File: src/rtl/bcd_pkg.sv
// Shared types and constants for the binary-to-ASCII-decimal converter.
package bcd_pkg;

  typedef enum logic [1:0] {
    IDLE  = 2'd0,
    SHIFT = 2'd1,
    DONE  = 2'd2
  } state_e;

  localparam logic [7:0] ASCII_ZERO  = 8'h30;
  localparam logic [7:0] ASCII_SPACE = 8'h20;

  localparam int unsigned DEF_IN_W   = 14;
  localparam int unsigned DEF_DIGITS = 4;

endpackage

File: src/rtl/bcd_add3.sv
// Double-dabble digit correction: add 3 to a BCD nibble of 5 or more.
module bcd_add3 (
  input  logic [3:0] nibble,
  output logic [3:0] adjusted
);

  always_comb begin
    adjusted = (nibble >= 4'd5) ? nibble + 4'd3 : nibble;
  end

endmodule

File: src/rtl/bcd_sv_ff.sv
// Iterative double-dabble binary to ASCII decimal converter with level start/done handshake.
// Define BCD_LEADING_BLANK_EN to print leading zeros (except the ones digit) as spaces.
module bcd_sv_ff
  import bcd_pkg::*;
#(
  parameter int unsigned IN_W    = DEF_IN_W,
  parameter int unsigned DIGITS  = DEF_DIGITS,
  parameter int unsigned MAX_VAL = 9999
) (
  input  logic                  clk,
  input  logic                  rst,
  input  logic [IN_W-1:0]       bin_in,
  input  logic                  cross_ready,
  output logic [8*DIGITS-1:0]   ascii_out,
  output logic                  bcd_ready
);

  localparam int unsigned CNT_W = $clog2(IN_W + 1);
  localparam int unsigned BCD_W = 4 * DIGITS;
  localparam logic [IN_W-1:0]  MAX_BIN  = IN_W'(MAX_VAL);
  localparam logic [CNT_W-1:0] CNT_INIT = CNT_W'(IN_W);

  state_e               state_q, state_d;
  logic [IN_W-1:0]      bin_q, bin_d;
  logic [BCD_W-1:0]     bcd_q, bcd_d, bcd_adj;
  logic [CNT_W-1:0]     cnt_q, cnt_d;
  logic [8*DIGITS-1:0]  ascii_q, ascii_d, ascii_fmt;
  logic                 ready_q, ready_d;

  for (genvar g = 0; g < DIGITS; g++) begin : g_add3
    bcd_add3 u_add3 (
      .nibble   (bcd_q[4*g +: 4]),
      .adjusted (bcd_adj[4*g +: 4])
    );
  end

  // Render the finished BCD digits as ASCII, most significant digit first.
  always_comb begin
    logic [3:0] dig;
`ifdef BCD_LEADING_BLANK_EN
    logic lead;
    lead = 1'b1;
`endif
    dig       = '0;
    ascii_fmt = '0;
    for (int unsigned i = 0; i < DIGITS; i++) begin
      dig = bcd_q[4*(DIGITS-1-i) +: 4];
      ascii_fmt[8*(DIGITS-1-i) +: 8] = ASCII_ZERO + {4'h0, dig};
`ifdef BCD_LEADING_BLANK_EN
      if (lead && (dig == 4'd0) && (i != DIGITS - 1)) begin
        ascii_fmt[8*(DIGITS-1-i) +: 8] = ASCII_SPACE;
      end else begin
        lead = 1'b0;
      end
`endif
    end
  end

  always_comb begin
    state_d = state_q;
    bin_d   = bin_q;
    bcd_d   = bcd_q;
    cnt_d   = cnt_q;
    ascii_d = ascii_q;
    ready_d = ready_q;
    case (state_q)
      IDLE: begin
        ready_d = 1'b0;
        if (cross_ready) begin
          bin_d   = (bin_in > MAX_BIN) ? MAX_BIN : bin_in;
          bcd_d   = '0;
          cnt_d   = CNT_INIT;
          state_d = SHIFT;
        end
      end
      SHIFT: begin
        if (!cross_ready) begin
          state_d = IDLE;
        end else if (cnt_q == '0) begin
          ascii_d = ascii_fmt;
          ready_d = 1'b1;
          state_d = DONE;
        end else begin
          {bcd_d, bin_d} = {bcd_adj[BCD_W-2:0], bin_q, 1'b0};
          cnt_d          = cnt_q - 1'b1;
        end
      end
      DONE: begin
        if (!cross_ready) begin
          ready_d = 1'b0;
          state_d = IDLE;
        end
      end
      default: state_d = IDLE;
    endcase
  end

  always_ff @(posedge clk or negedge rst) begin
    if (!rst) begin
      state_q <= IDLE;
      bin_q   <= '0;
      bcd_q   <= '0;
      cnt_q   <= '0;
      ascii_q <= '0;
      ready_q <= 1'b0;
    end else begin
      state_q <= state_d;
      bin_q   <= bin_d;
      bcd_q   <= bcd_d;
      cnt_q   <= cnt_d;
      ascii_q <= ascii_d;
      ready_q <= ready_d;
    end
  end

  assign ascii_out = ascii_q;
  assign bcd_ready = ready_q;

endmodule

File: config.mk
export PLATFORM = asap7
export DESIGN_NAME = bcd_sv_ff
export DESIGN_NICKNAME = d
export VERILOG_FILES = /design/src/rtl/bcd_pkg.sv /design/src/rtl/bcd_add3.sv /design/src/rtl/bcd_sv_ff.sv
export SDC_FILE = /design/constraint.sdc
export NUM_CORES = 1
export LEC_CHECK = 0
export BUFFER_PORTS_ARGS = -buffer_cell BUFx2_ASAP7_75t_R
export CAP_MARGIN = 40
export CORE_MARGIN = 1
export CORE_UTILIZATION = 45
export CORNER = BC
export CTS_CLUSTER_SIZE = 28
export DETAILED_ROUTE_END_ITERATION = 12
export PLACE_DENSITY = 0.67
export SKIP_CTS_REPAIR_TIMING = 1
export SYNTH_ARGS = -nofsm -noshare
export SYNTH_HDL_FRONTEND = slang
export SYNTH_SLANG_ARGS = --single-unit
File: constraint.sdc
# times in ps, capacitances in fF
create_clock -name clk -period 470 [get_ports clk]
set_input_delay 94 -clock clk [delete_from_list [all_inputs] [get_ports clk]]
set_output_delay 94 -clock clk [all_outputs]
set_load 2 [all_outputs]
# ---- After elaboration in Yosys (flattened, before gate mapping)
# Index checks and enable logic that the tools add are counted.
dict set report op_classes {
  muxes 26
  eq_ne 8
  magnitude_cmp 5
  n_reduce_logical 8
  n_addsub 9
}
# op count
set op_table {}
lappend op_table {{$mux W14} 4}
lappend op_table {{$mux W16} 3}
lappend op_table {{$pmux W16 S2} 1}
lappend op_table {{$add A6 B4 Y7 const A} 4}
lappend op_table {{$pmux W14 S2} 1}
lappend op_table {{$mux W4} 6}
lappend op_table {{$ge A4 B3 Y1 const B} 4}
lappend op_table {{$gt A14 B14 Y1 const B} 1}
lappend op_table {{$add A4 B2 Y4 const B} 3}
lappend op_table {{$ne A2 B2 Y1 const B} 5}
lappend op_table {{$mux W2} 4}
lappend op_table {{$pmux W4 S2} 1}
lappend op_table {{$reduce_and A4 Y1} 2}
lappend op_table {{$pmux W2 S3} 1}
lappend op_table {{$reduce_and A3 Y1} 2}
lappend op_table {{$logic_not A4 Y1} 1}
lappend op_table {{$sub A4 B1 Y4 const B} 1}
lappend op_table {{$add A3 B2 Y3 const B} 1}
lappend op_table {{$mux W1} 3}
lappend op_table {{$mux W3} 1}
lappend op_table {{$ne A3 B3 Y1 const B} 1}
lappend op_table {{$pmux W1 S3} 1}
lappend op_table {{$reduce_bool A3 Y1} 1}
lappend op_table {{$eq A2 B1 Y1 const B} 1}
lappend op_table {{other kinds (3)} 3}
dict set report totals {
  elab_cells 62
  output_inout_bits 33
  input_bits 17
  ff_bits 69
}

# ---- Logic depth before layout (Yosys ltp)
# Gate-level depths: netlist of the first run.
dict set report depth {
  word_depth 5
  mapped_depth 8
  depth_no_buf 5
}

# ---- Cells and area by module
# A second synthesis of the first run with hierarchy kept.
dict set report hier_totals {
  hier_cells 301
  hier_area_um2 42.442
}
# mod cells_per_inst area_each_um2 instances
set modules_own_cells {}
lappend modules_own_cells {bcd_sv_ff 249 37.310 1}
lappend modules_own_cells {bcd_add3 13 1.283 4}

# ---- Worst setup path before layout of the first run
# OpenSTA, ideal clock, no wires.
dict set report synth_timing {
  path_kind {input -> register}
  from {in cross_ready}
  to {reg ascii_q[0] (netlist: ascii_out[0])}
  required_time_ps 455.3
  setup_time_ps 14.7
  stages 5
  arrival_ps 203.3
  slack_ps 252.1
  n_path_buf 2
  cell_sequence {AND5x1 AND3x1 BUFx3 BUFx3 OA21x2}
}
dict set report synth_between {
  elab_chain_len 1
}
# element line
set synth_lines {}
lappend synth_lines {{from (decl)} bcd_sv_ff.sv:13} ;# input logic cross_ready,
lappend synth_lines {{$reduce_and A3 Y1 (no line)} -}
lappend synth_lines {{to (signal assigned)} bcd_sv_ff.sv:111} ;# ascii_q <= ascii_d;
lappend synth_lines {{to (decl)} bcd_sv_ff.sv:27} ;# logic [8*DIGITS-1:0] ascii_q, ascii_d, ascii_fmt;
# No other way between the ends.
# A chain may end at the register's enable or synchronous reset.

# ---- Worst setup path in the final report of the first run
dict set report layout_timing {
  from {reg cnt_q[2]}
  to {reg bcd_q[15]}
}
dict set report layout_between {
  elab_chain_len 3
}
# element line
set layout_lines {}
lappend layout_lines {{from (decl)} bcd_sv_ff.sv:26} ;# logic [CNT_W-1:0] cnt_q, cnt_d;
lappend layout_lines {{from (signal assigned)} bcd_sv_ff.sv:110} ;# cnt_q <= cnt_d;
lappend layout_lines {{$logic_not A4 Y1} bcd_sv_ff.sv:79} ;# end else if (cnt_q == '0) begin
lappend layout_lines {{$ne A2 B2 Y1 (no line)} -}
lappend layout_lines {{$reduce_and A4 Y1 (no line)} -}
lappend layout_lines {{to (signal assigned)} bcd_sv_ff.sv:102} ;# bcd_q <= '0;
lappend layout_lines {{to (signal assigned)} bcd_sv_ff.sv:109} ;# bcd_q <= bcd_d;
lappend layout_lines {{to (decl)} bcd_sv_ff.sv:25} ;# logic [BCD_W-1:0] bcd_q, bcd_d, bcd_adj;
# No other way between the ends.

==> results.md, run 1 <==
* Die footprint at 135 sq um
* Fin util at 52.5%
* Seq/Total Area, Yosys at 49.0%
* Ys async rst share at 100%
* Critical Path Fanout Max at 27
* Core area at 90.3 sq um
* DP HPWL at 462 um
* P per Cell Area at 8280 mW/mm^2
* Status: completed
* Die Ht at 11.6 um
* VDD IR max at 0.00243 V
* IO Count at 50
* # port buffers at 41
* Worst Path Arrival at 303 ps
* Minimum clock period at 264 ps
* CTS tree: done
* Clock Sinks at 54
* CP required at 509 ps
* Vias per Instance at 6.13
* Number of DRC markers in iteration 0 at 59
* CTS Buf Count at 5
* Final GP Congestion at 0.518
* Uppermost layer routed: M5
* Wl on M2 at 271 um
* Fin. Hold Viols at 0
* Worst-margin pin slew at 175 ps
* Primary FF master, synth: DFFASRHQNx1
* Synthesis Warnings at 1
* Synth-to-layout area growth at 13.6%
* Crit path kind: reg -> reg
* Post-synthesis cell type with the largest combined area: DFFASRHQNx1
* CP peak stage delay at 60 ps
* Clock Root Buffer: BUFx2
* Share of the synthesized area in the top cell type at 49.0%
* Static leakage at 21.4 nW
* Wirelength per Cell at 1.49 um
* Vias in the first global route at 2334
* First-pass GRT wire length at 1.05 mm
* Worst-path clk slew at 34 ps
* Synthesized area per cell at 0.148 sq um
* CP endpoint kind: flip-flop
* Smallest hold slack at 39.3 ps
* Critical path cell sequence: AND4x1, AO21x1, INVx6, OA211x2, AO21x2
* R2R depth at 5
* Setup ws final at 206 ps
* H-tree levels at 2
* Flops & latches, synth at 54
* Grt total ovfl at 0
* WL M3 at 301 um
* Share of cells above drive strength 1 at 26.5%
* DRC at 0
* Yosys cell types at 30
* Layout Nets at 371
* DIE WIDTH at 11.6 um
* Hold Path Stages at 1
* HP Class: reg -> reg
* Clock Tree Buf Depth at 2
* Synth Cell Area at 41.8 sq um
* Clock Skew at 4.74 ps
* Max Slew Vio Count at 0
* Slew Limit Headroom at 45.2%
* Worst skew pair latency at 43 ps
* Initial DRT Pass Iterations at 4
* Largest net degree at the start of global routing at 55
* Site Rows at 35
* Remaining antenna violation count after routing at 0
* Pre-CTS setup slack at 177 ps
* Starting density of the core at 46.2%
* Synth top area cells: DFFASRHQNx1 49%, OAI22x1 8.0%, AO21x1 5.9%
* Final setup viols at 0
* Sum Neg Setup Slack at 0 ps
* FMAX at 3790 MHz
* Tot Pwr at 393 uW
* Mapped Cells at 283
* M4 Routed Length at 44 um
* Total GRT Usage at 5.76%
* Diode count at 0
* Slowest CP cell: DFFASRHQNx1
* Routed vias at 2604
* Final period util at 56.2%
* Startpoint Class: flip-flop
* Unrepaired setup endpoints after global routing: no
* Max-cap viol count at 0
* Routed wire length at 633 um
cells in the final DEF, fill, tap and decap left out, types with 5 or more instances in the layout:
cell / synthesis / routed
OAI22x1: 23 / 23
AO21x1: 28 / 28
AND3x1: 6 / 6
AND2x2: 5 / 5
AOI21x1: 6 / 6
TIELOx1: 1 / 8
OAI21x1: 6 / 6
TIEHIx1: 1 / 54
NAND2x1: 25 / 25
OA21x2: 20 / 20
INVx1: 27 / 27
BUFx2: 27 / 47
NOR2x1: 10 / 10
DFFASRHQNx1: 54 / 54
OR3x1: 7 / 7
OA211x2: 6 / 6
kinds of logic (layout without fill, tap and decap cells):
kind of cell | after synthesis | count (layout) | share of synthesized area [%]
AOI/OAI and AO/OA | 94 | 94 | 25.3
buffers and inverters | 68 | 80 | 11.0
and+or+nand+nor | 61 | 61 | 13.0
DFF | 54 | 54 | 49.0
xor gates and xnor gates | 4 | 4 | 1.54
other | 2 | 62 | 0.209
cells in the mapped netlist (2+ instances only):
master and number:
BUFx3 8, OA21x2 20, AND3x1 6, INVx1 27, BUFx6f 3, AO21x1 28, AO32x1 2, AO21x2 2
OA211x2 6, AOI21x1 6, OR2x2 3, OR3x1 7, XNOR2x2 3, NAND2x1 25, AND2x2 5, OAI22x1 23
BUFx2 27, AND4x1 3, OAI21x1 6, NOR2x1 10, DFFASRHQNx1 54
final timing paths:
path / from / endpoint / slack (ps)
min in group asynchronous: rst / ascii_out[19]$_DFFE_PN0P_ / 51
setup / recovery: cnt_q[2]$_DFFE_PN0P_ / bcd_q[15]$_DFFE_PN0P_ / 206
setup reg to reg: cnt_q[2]$_DFFE_PN0P_ / bcd_q[15]$_DFFE_PN0P_ / 206
hold / removal: bin_q[1]$_DFFE_PN0P_ / bin_q[1]$_DFFE_PN0P_ / 39
hold reg to reg: bin_q[1]$_DFFE_PN0P_ / bin_q[1]$_DFFE_PN0P_ / 39
max in group asynchronous: rst / cnt_q[3]$_DFFE_PN0P_ / 368
final cells by class:
class	instances	area, sq um
tie cells	62	2.71
repair buffers	43	3.40
flip-flops and latches	54	20.5
inverters	29	1.36
fillers	523	42.9
multi-input cells	159	16.6
clock buffers	8	0.846
well taps	70	2.04
stage by stage:
stage                     area [sq um]  instances
final                             47.4        425
after floorplan                   44.4        343
after global routing              47.4        425
after global placement            46.3        416
after CTS                         47.1        424
after detailed placement          46.3        416
sequential cells by signal, indices dropped and copies added (netlist names):
register,cells
ascii_out,17
bin_q,14
cnt_q,4
bcd_ready,1
bcd_q,16
state_q,2
where the power goes:
part	internal, mW	switching, mW	leakage [nW]
clock	0.0414	0.0520	0.641
combinational	0.0590	0.0614	15.0
sequential	0.158	0.0205	5.75
layer usage:
metal / vias up / global-route usage (%)
M7: - / 0
M6: 0 / 0
M5: 0 / 1.47
M4: 20 / 2.07
M3: 116 / 11.0
M2: 1456 / 13.8
M1: 1012 / -
critical path: cells and delay by family (launching register included):
kind / cells / cell delay, ps
simple gates: 1 / 31
compound gates: 3 / 123
flops: 1 / 60
buf+inv: 1 / 34
No activity file was read; power rests on OpenSTA's default activity.
==> run 2: changes to the inputs <==
PLACE_DENSITY = 0.7   (was 0.67)
clock period = 240 ps   (was 470 ps; I/O delays follow)
==> run 2 against run 1 <==
Clock-buffer cell count fell by 1. Final area about the same. Flip-flop and latch count is the same. Final cell count increased by 0.94%. Global-route usage grew 0.27 points. Clock skew barely moved. Critical endpoint is now bcd_q[1]$_DFFE_PN0P_. Critical path depth down 1. Largest power group unchanged. Non-clock buffer count grew 4. Maximum frequency up 30%. Die area did not move.
==> results.md, run 2 (synthesis results as in run 1) <==
* Clock Skew at 4.75 ps (+0.00956 ps)
* Die footprint at 135 sq um (unchanged)
* Vias per Instance at 6.14 (+0.21%)
* IO Count at 50 (unchanged)
* Starting density of the core at 46.2% (unchanged)
* Unrepaired setup endpoints after global routing: no
* P per Cell Area at 15500 mW/mm^2 (+87%)
* R2R depth at 4 (-1)
* Remaining antenna violation count after routing at 0 (unchanged)
* Minimum clock period at 203 ps (-61.1 ps)
* Diode count at 0 (unchanged)
* Number of DRC markers in iteration 0 at 87 (+47%)
* Site Rows at 35 (unchanged)
* VDD IR max at 0.00424 V (+74%)
* Status: completed
* Max reg flops at 17 (unchanged)
* Share of cells above drive strength 1 at 27.3% (+0.82 points)
* DIE WIDTH at 11.6 um (unchanged)
* Core area at 90.3 sq um (unchanged)
* R2R Path End: bcd_q[1]$_DFFE_PN0P_
* Vias in the first global route at 2418 (+3.6%)
* Routed vias at 2634 (+1.2%)
* Most frequent cells in the layout: 54 x DFFASRHQNx1, 54 x TIEHIx1, 48 x BUFx2
* Sum Neg Setup Slack at 0 ps (unchanged)
* Multi-input logic area at 16.6 sq um (unchanged)
* FMAX at 4930 MHz (+30%)
* CP required at 269 ps (-241 ps)
* Clock Sinks at 54 (unchanged)
* Max-cap viol count at 0 (unchanged)
* CTS tree: done
* # port buffers at 41 (unchanged)
* Static leakage at 21.4 nW (-0.14%)
* Clock Root Buffer: BUFx2
* Worst Path Arrival at 232 ps (-72 ps)
* Reg-to-Reg Start: cnt_q[2]$_DFFE_PN0P_
* Register area at 20.5 sq um (unchanged)
* Worst-margin pin slew at 108 ps (-67.5 ps)
* Wirelength per Cell at 1.52 um (+1.7%)
* Switching portion of total power at 36.3% (+2.2 points)
* Max Slew Vio Count at 0 (unchanged)
* Reg-to-reg slack, setup at 37 ps (-169 ps)
* Synth-to-layout area growth at 13.5% (about the same)
* Worst-path clk slew at 35 ps (about the same)
* Clock Tree Buf Depth at 2 (unchanged)
* Final GP Congestion at 0.501 (-3.4%)
* Largest net degree at the start of global routing at 55 (unchanged)
* Fillcell total at 479 (-8.4%)
* CTS Buf Count at 5 (unchanged)
* Initial DRT Pass Iterations at 3 (-1)
* Power Internal at 467 uW (+81%)
* Slew Limit Headroom at 66.3% (+21 points)
* CP endpoint kind: flip-flop
* Final period util at 84.5% (+28 points)
* HP Class: in -> reg
* Final setup viols at 0 (unchanged)
* First-pass GRT wire length at 1.08 mm (+3.3%)
* Crit path kind: reg -> reg
* Critical Path Fanout Max at 15 (-44%)
* H-tree levels at 2 (unchanged)
* Worst setup startpoint: cnt_q[2]$_DFFE_PN0P_
* Die Ht at 11.6 um (unchanged)
* Crit path to: bcd_q[1]$_DFFE_PN0P_
* Grt total ovfl at 0 (unchanged)
* Logic gate share of total power at 32.2% (+1.5 points)
* NetSw at 266 uW (+99%)
* Total GRT Usage at 6.03% (+0.27 points)
* Sequential power share at 47.8% (+2.2 points)
* DP HPWL at 460 um (-0.28%)
* DRC at 0 (unchanged)
* Fin. Hold Viols at 0 (unchanged)
* Smallest hold slack at 13.9 ps (-25.4 ps)
* Startpoint Class: flip-flop
* Layout Nets at 375 (+1.1%)
* Worst skew pair latency at 43 ps (about the same)
* Fin util at 52.5% (about the same)
* Clock power share at 20.0% (-3.8 points)
* Routed wire length at 650 um (+2.7%)
-- run 2: stage by stage --
step | worst slack (ps) | instance area [sq um] | power [mW] | instances
6_report | 37.1 | 47.4 | 0.733 | 429
4_1_cts | 38.1 | 47.4 | 0.738 | 429
3_5_place_dp | 41.5 | 46.8 | 0.597 | 421
5_1_grt | 31.3 | 47.4 | 0.762 | 429
3_3_place_gp | 42.9 | 46.8 | 0.594 | 421
2_1_floorplan | 62.2 | 44.4 | 0.543 | 343
-- run 2: worst min-delay path by stage --
stage | from | to | slack (ps) | cells after the start
3_5_place_dp | bin_q[2]$_DFFE_PN0P_ | bin_q[2]$_DFFE_PN0P_ | 39 | 1
3_3_place_gp | bin_q[2]$_DFFE_PN0P_ | bin_q[2]$_DFFE_PN0P_ | 38 | 1
4_1_cts | bin_in[3] | bin_q[3]$_DFFE_PN0P_ | 13 | 3
5_1_grt | bin_in[1] | bin_q[1]$_DFFE_PN0P_ | 10 | 3
2_1_floorplan | rst | ascii_out[0]$_DFFE_PN0P_ | 31 | 0
6_report | bin_in[3] | bin_q[3]$_DFFE_PN0P_ | 14 | 3
-- run 2: power groups by stage --
stage          logic, mW  clock network [mW]  registers (mW)
6_report           0.236               0.146           0.350
5_1_grt            0.250               0.158           0.354
4_1_cts            0.239               0.149           0.350
3_5_place_dp       0.238                   0           0.358
3_3_place_gp       0.236                   0           0.357
2_1_floorplan      0.195                   0           0.348
-- run 2: critical path: stages (launching register included) --
cell and delay (ps):
DFFASRHQNx1 59, AND4x1 23, OR3x1 59, BUFx3 33, OAI22x1 11
-- run 2: layout make-up --
class,instances,share of cell area (%)
flip-flops and latches,54,43.2
multi-input cells,159,35.1
repair buffers,47,7.66
tie cells,62,5.72
well taps,70,4.31
inverters,29,2.86
clock buffers,7,1.08
clock inverters,1,0.154
-- run 2: routing by layer --
metal	part of all wire [%]	vias up	track usage [%]	wire, um
M1	-	1020	-	-
M2	38	1460	13.4	250
M3	48	128	11.8	314
M4	9.7	26	2.51	63
M5	3.2	0	1.84	21
M6	0	0	0	0
M7	0	-	0	0
==> run 3: changes to the inputs <==
PLACE_DENSITY = 0.67   (was 0.7)
clock period = 200 ps   (was 240 ps; I/O delays follow)
==> run 3 against run 2 <==
Clock-buffer cell count stayed put. Hold slack worse by 10 ps. Sequential share of layout area is 0.86 points lower. First-iteration DRC count is 14% lower. Clock power is 55% higher. Global-route usage is 0.25 points higher. Sequential power is 19% higher. Via count is 1.6% higher. Critical path depth is 1 higher. Combinational power is 24% higher. Non-clock buffer count is 8 higher. Wire length is 2.9% higher. Critical path type unchanged. Critical endpoint is now bin_q[13]$_DFFE_PN0P_.
==> results.md, run 3 (synthesis results as in run 1) <==
* Status: completed
* Crit path kind: reg -> reg
* Unrepaired setup endpoints after global routing: no
* Max-cap viol count at 0 (unchanged)
* Clock Sinks at 54 (unchanged)
* Crit path to: bin_q[13]$_DFFE_PN0P_
* WL M3 at 321 um (+2.2%)
* Final period util at 93.1% (+8.6 points)
* Max Slew Vio Count at 0 (unchanged)
* Final GP Congestion at 0.512 (+2.2%)
* Worst-margin pin slew at 57.3 ps (-50.5 ps)
* Final setup viols at 0 (unchanged)
* Worst Path Arrival at 218 ps (-13 ps)
* First-pass GRT wire length at 1.13 mm (+4.5%)
* R2R depth at 5 (+1)
* Largest net degree at the start of global routing at 27 (-51%)
* Worst skew pair latency at 43 ps (about the same)
* Core area at 90.3 sq um (unchanged)
* Clock Tree Buf Depth at 2 (unchanged)
* CTS Buf Count at 5 (unchanged)
* Remaining antenna violation count after routing at 0 (unchanged)
* Worst setup startpoint: cnt_q[1]$_DFFE_PN0P_
* CP endpoint kind: flip-flop
* Smallest hold slack at 3.74 ps (-10.1 ps)
* H-tree levels at 2 (unchanged)
* Diode count at 0 (unchanged)
* Share of cells above drive strength 1 at 28.9% (+1.6 points)
* DIE WIDTH at 11.6 um (unchanged)
* P per Cell Area at 19300 mW/mm^2 (+25%)
* Max reg flops at 17 (unchanged)
* HP Class: in -> async
* Site Rows at 35 (unchanged)
* Layout Nets at 383 (+2.1%)
* Minimum clock period at 186 ps (-16.6 ps)
* Startpoint Class: flip-flop
* Fin. Hold Viols at 0 (unchanged)
* Worst-path clk slew at 36 ps (about the same)
* # port buffers at 41 (unchanged)
* Starting density of the core at 46.2% (unchanged)
* VDD IR max at 0.00466 V (+9.8%)
* Vias in the first global route at 2493 (+3.1%)
* Number of DRC markers in iteration 0 at 75 (-14%)
* Reg-to-reg slack, setup at 14 ps (-23 ps)
* M4 Routed Length at 59 um (-6.3%)
* IO Count at 50 (unchanged)
* Total GRT Usage at 6.28% (+0.25 points)
* Grt total ovfl at 0 (unchanged)
* Die Ht at 11.6 um (unchanged)
* Vias per Instance at 6.12 (-0.30%)
* Slew Limit Headroom at 82.1% (+16 points)
* Wirelength per Cell at 1.53 um (+1.0%)
* Most frequent cells in the layout: 54 x DFFASRHQNx1, 54 x TIEHIx1, 47 x BUFx2
* CP required at 232 ps (-37 ps)
* FMAX at 5370 MHz (+8.9%)
* DRC at 0 (unchanged)
* Critical Path Fanout Max at 17 (+2)
* Clock Root Buffer: BUFx2
* Wl on M2 at 271 um (+8.4%)
* Sum Neg Setup Slack at 0 ps (unchanged)
* Initial DRT Pass Iterations at 3 (unchanged)
* Routed vias at 2675 (+1.6%)
* R2R Path End: bin_q[13]$_DFFE_PN0P_
* Reg-to-Reg Start: cnt_q[1]$_DFFE_PN0P_
* Die footprint at 135 sq um (unchanged)
* Synth-to-layout area growth at 15.9%
* Static leakage at 22.3 nW (+4.4%)
* CTS tree: done
* Routed wire length at 669 um (+2.9%)
* Clock Skew at 4.45 ps (-0.297 ps)
* DP HPWL at 500 um (+8.7%)
[run 3: cell types whose count changed in the layout (fill, tap and decap cells not counted)]
cell and change:
INVx3 -1, BUFx3 +7, BUFx8 +1, BUFx2 -1
BUFx12 +1, INVx4 +1
[run 3: per-layer routing]
metal	GRT usage (%)	vias to the layer above	share of wire [%]
M7	0	-	0
M1	-	1036	-
M6	0	0	0
M5	1.62	0	2.5
M3	12.3	146	48
M4	2.25	25	8.8
M2	14.7	1468	41
[run 3: how the worst min path moves through the flow]
stage | end | slack, ps | from | cells after the start
5_1_grt | bin_q[3]$_DFFE_PN0P_ | 2 | bin_in[3] | 3
6_report | ascii_out[16]$_DFFE_PN0P_ | 4 | rst | 2
4_1_cts | ascii_out[16]$_DFFE_PN0P_ | -7 | rst | 1
2_1_floorplan | ascii_out[0]$_DFFE_PN0P_ | 23 | rst | 0
3_3_place_gp | bin_q[2]$_DFFE_PN0P_ | 38 | bin_q[2]$_DFFE_PN0P_ | 1
3_5_place_dp | bin_q[9]$_DFFE_PN0P_ | 38 | bin_q[9]$_DFFE_PN0P_ | 1
[run 3: layout make-up]
type,count,area (sq um)
Fill cell,498,41.9
Sequential cell,54,20.5
Multi-Input combinational cell,159,16.6
Timing Repair Buffer,55,4.32
Tie cell,62,2.71
Tap cell,70,2.04
Inverter,29,1.36
Clock buffer,7,0.773
Clock inverter,1,0.0875
[run 3: critical path: stages, from the launching register on]
cell	delay, ps
DFFASRHQNx1	56
AND4x1	30
AO21x1	27
INVx6	17
OA211x2	35
AOI21x1	9
[run 3: metrics by stage]
step                      utilization (%)  power, mW  cell area (sq um)  setup WS [ps]  std cells
final                                53.6      0.936               48.4           13.7        437
after global routing                 53.6      0.972               48.4           7.92        437
after detailed placement             52.5      0.723               47.4           15.6        428
after global placement               52.5      0.720               47.4           17.1        428
after floorplan                         -      0.651               44.4           22.2        343
after CTS                            53.5      0.944               48.3           14.4        436
[run 3: power by group]
| group | internal (mW) | total [mW] | switching (mW) | leakage [nW] |
|---|---|---|---|---|
| combinational | 0.144 | 0.293 | 0.149 | 15.9 |
| sequential | 0.372 | 0.418 | 0.0451 | 5.75 |
| clock | 0.0948 | 0.226 | 0.131 | 0.663 |
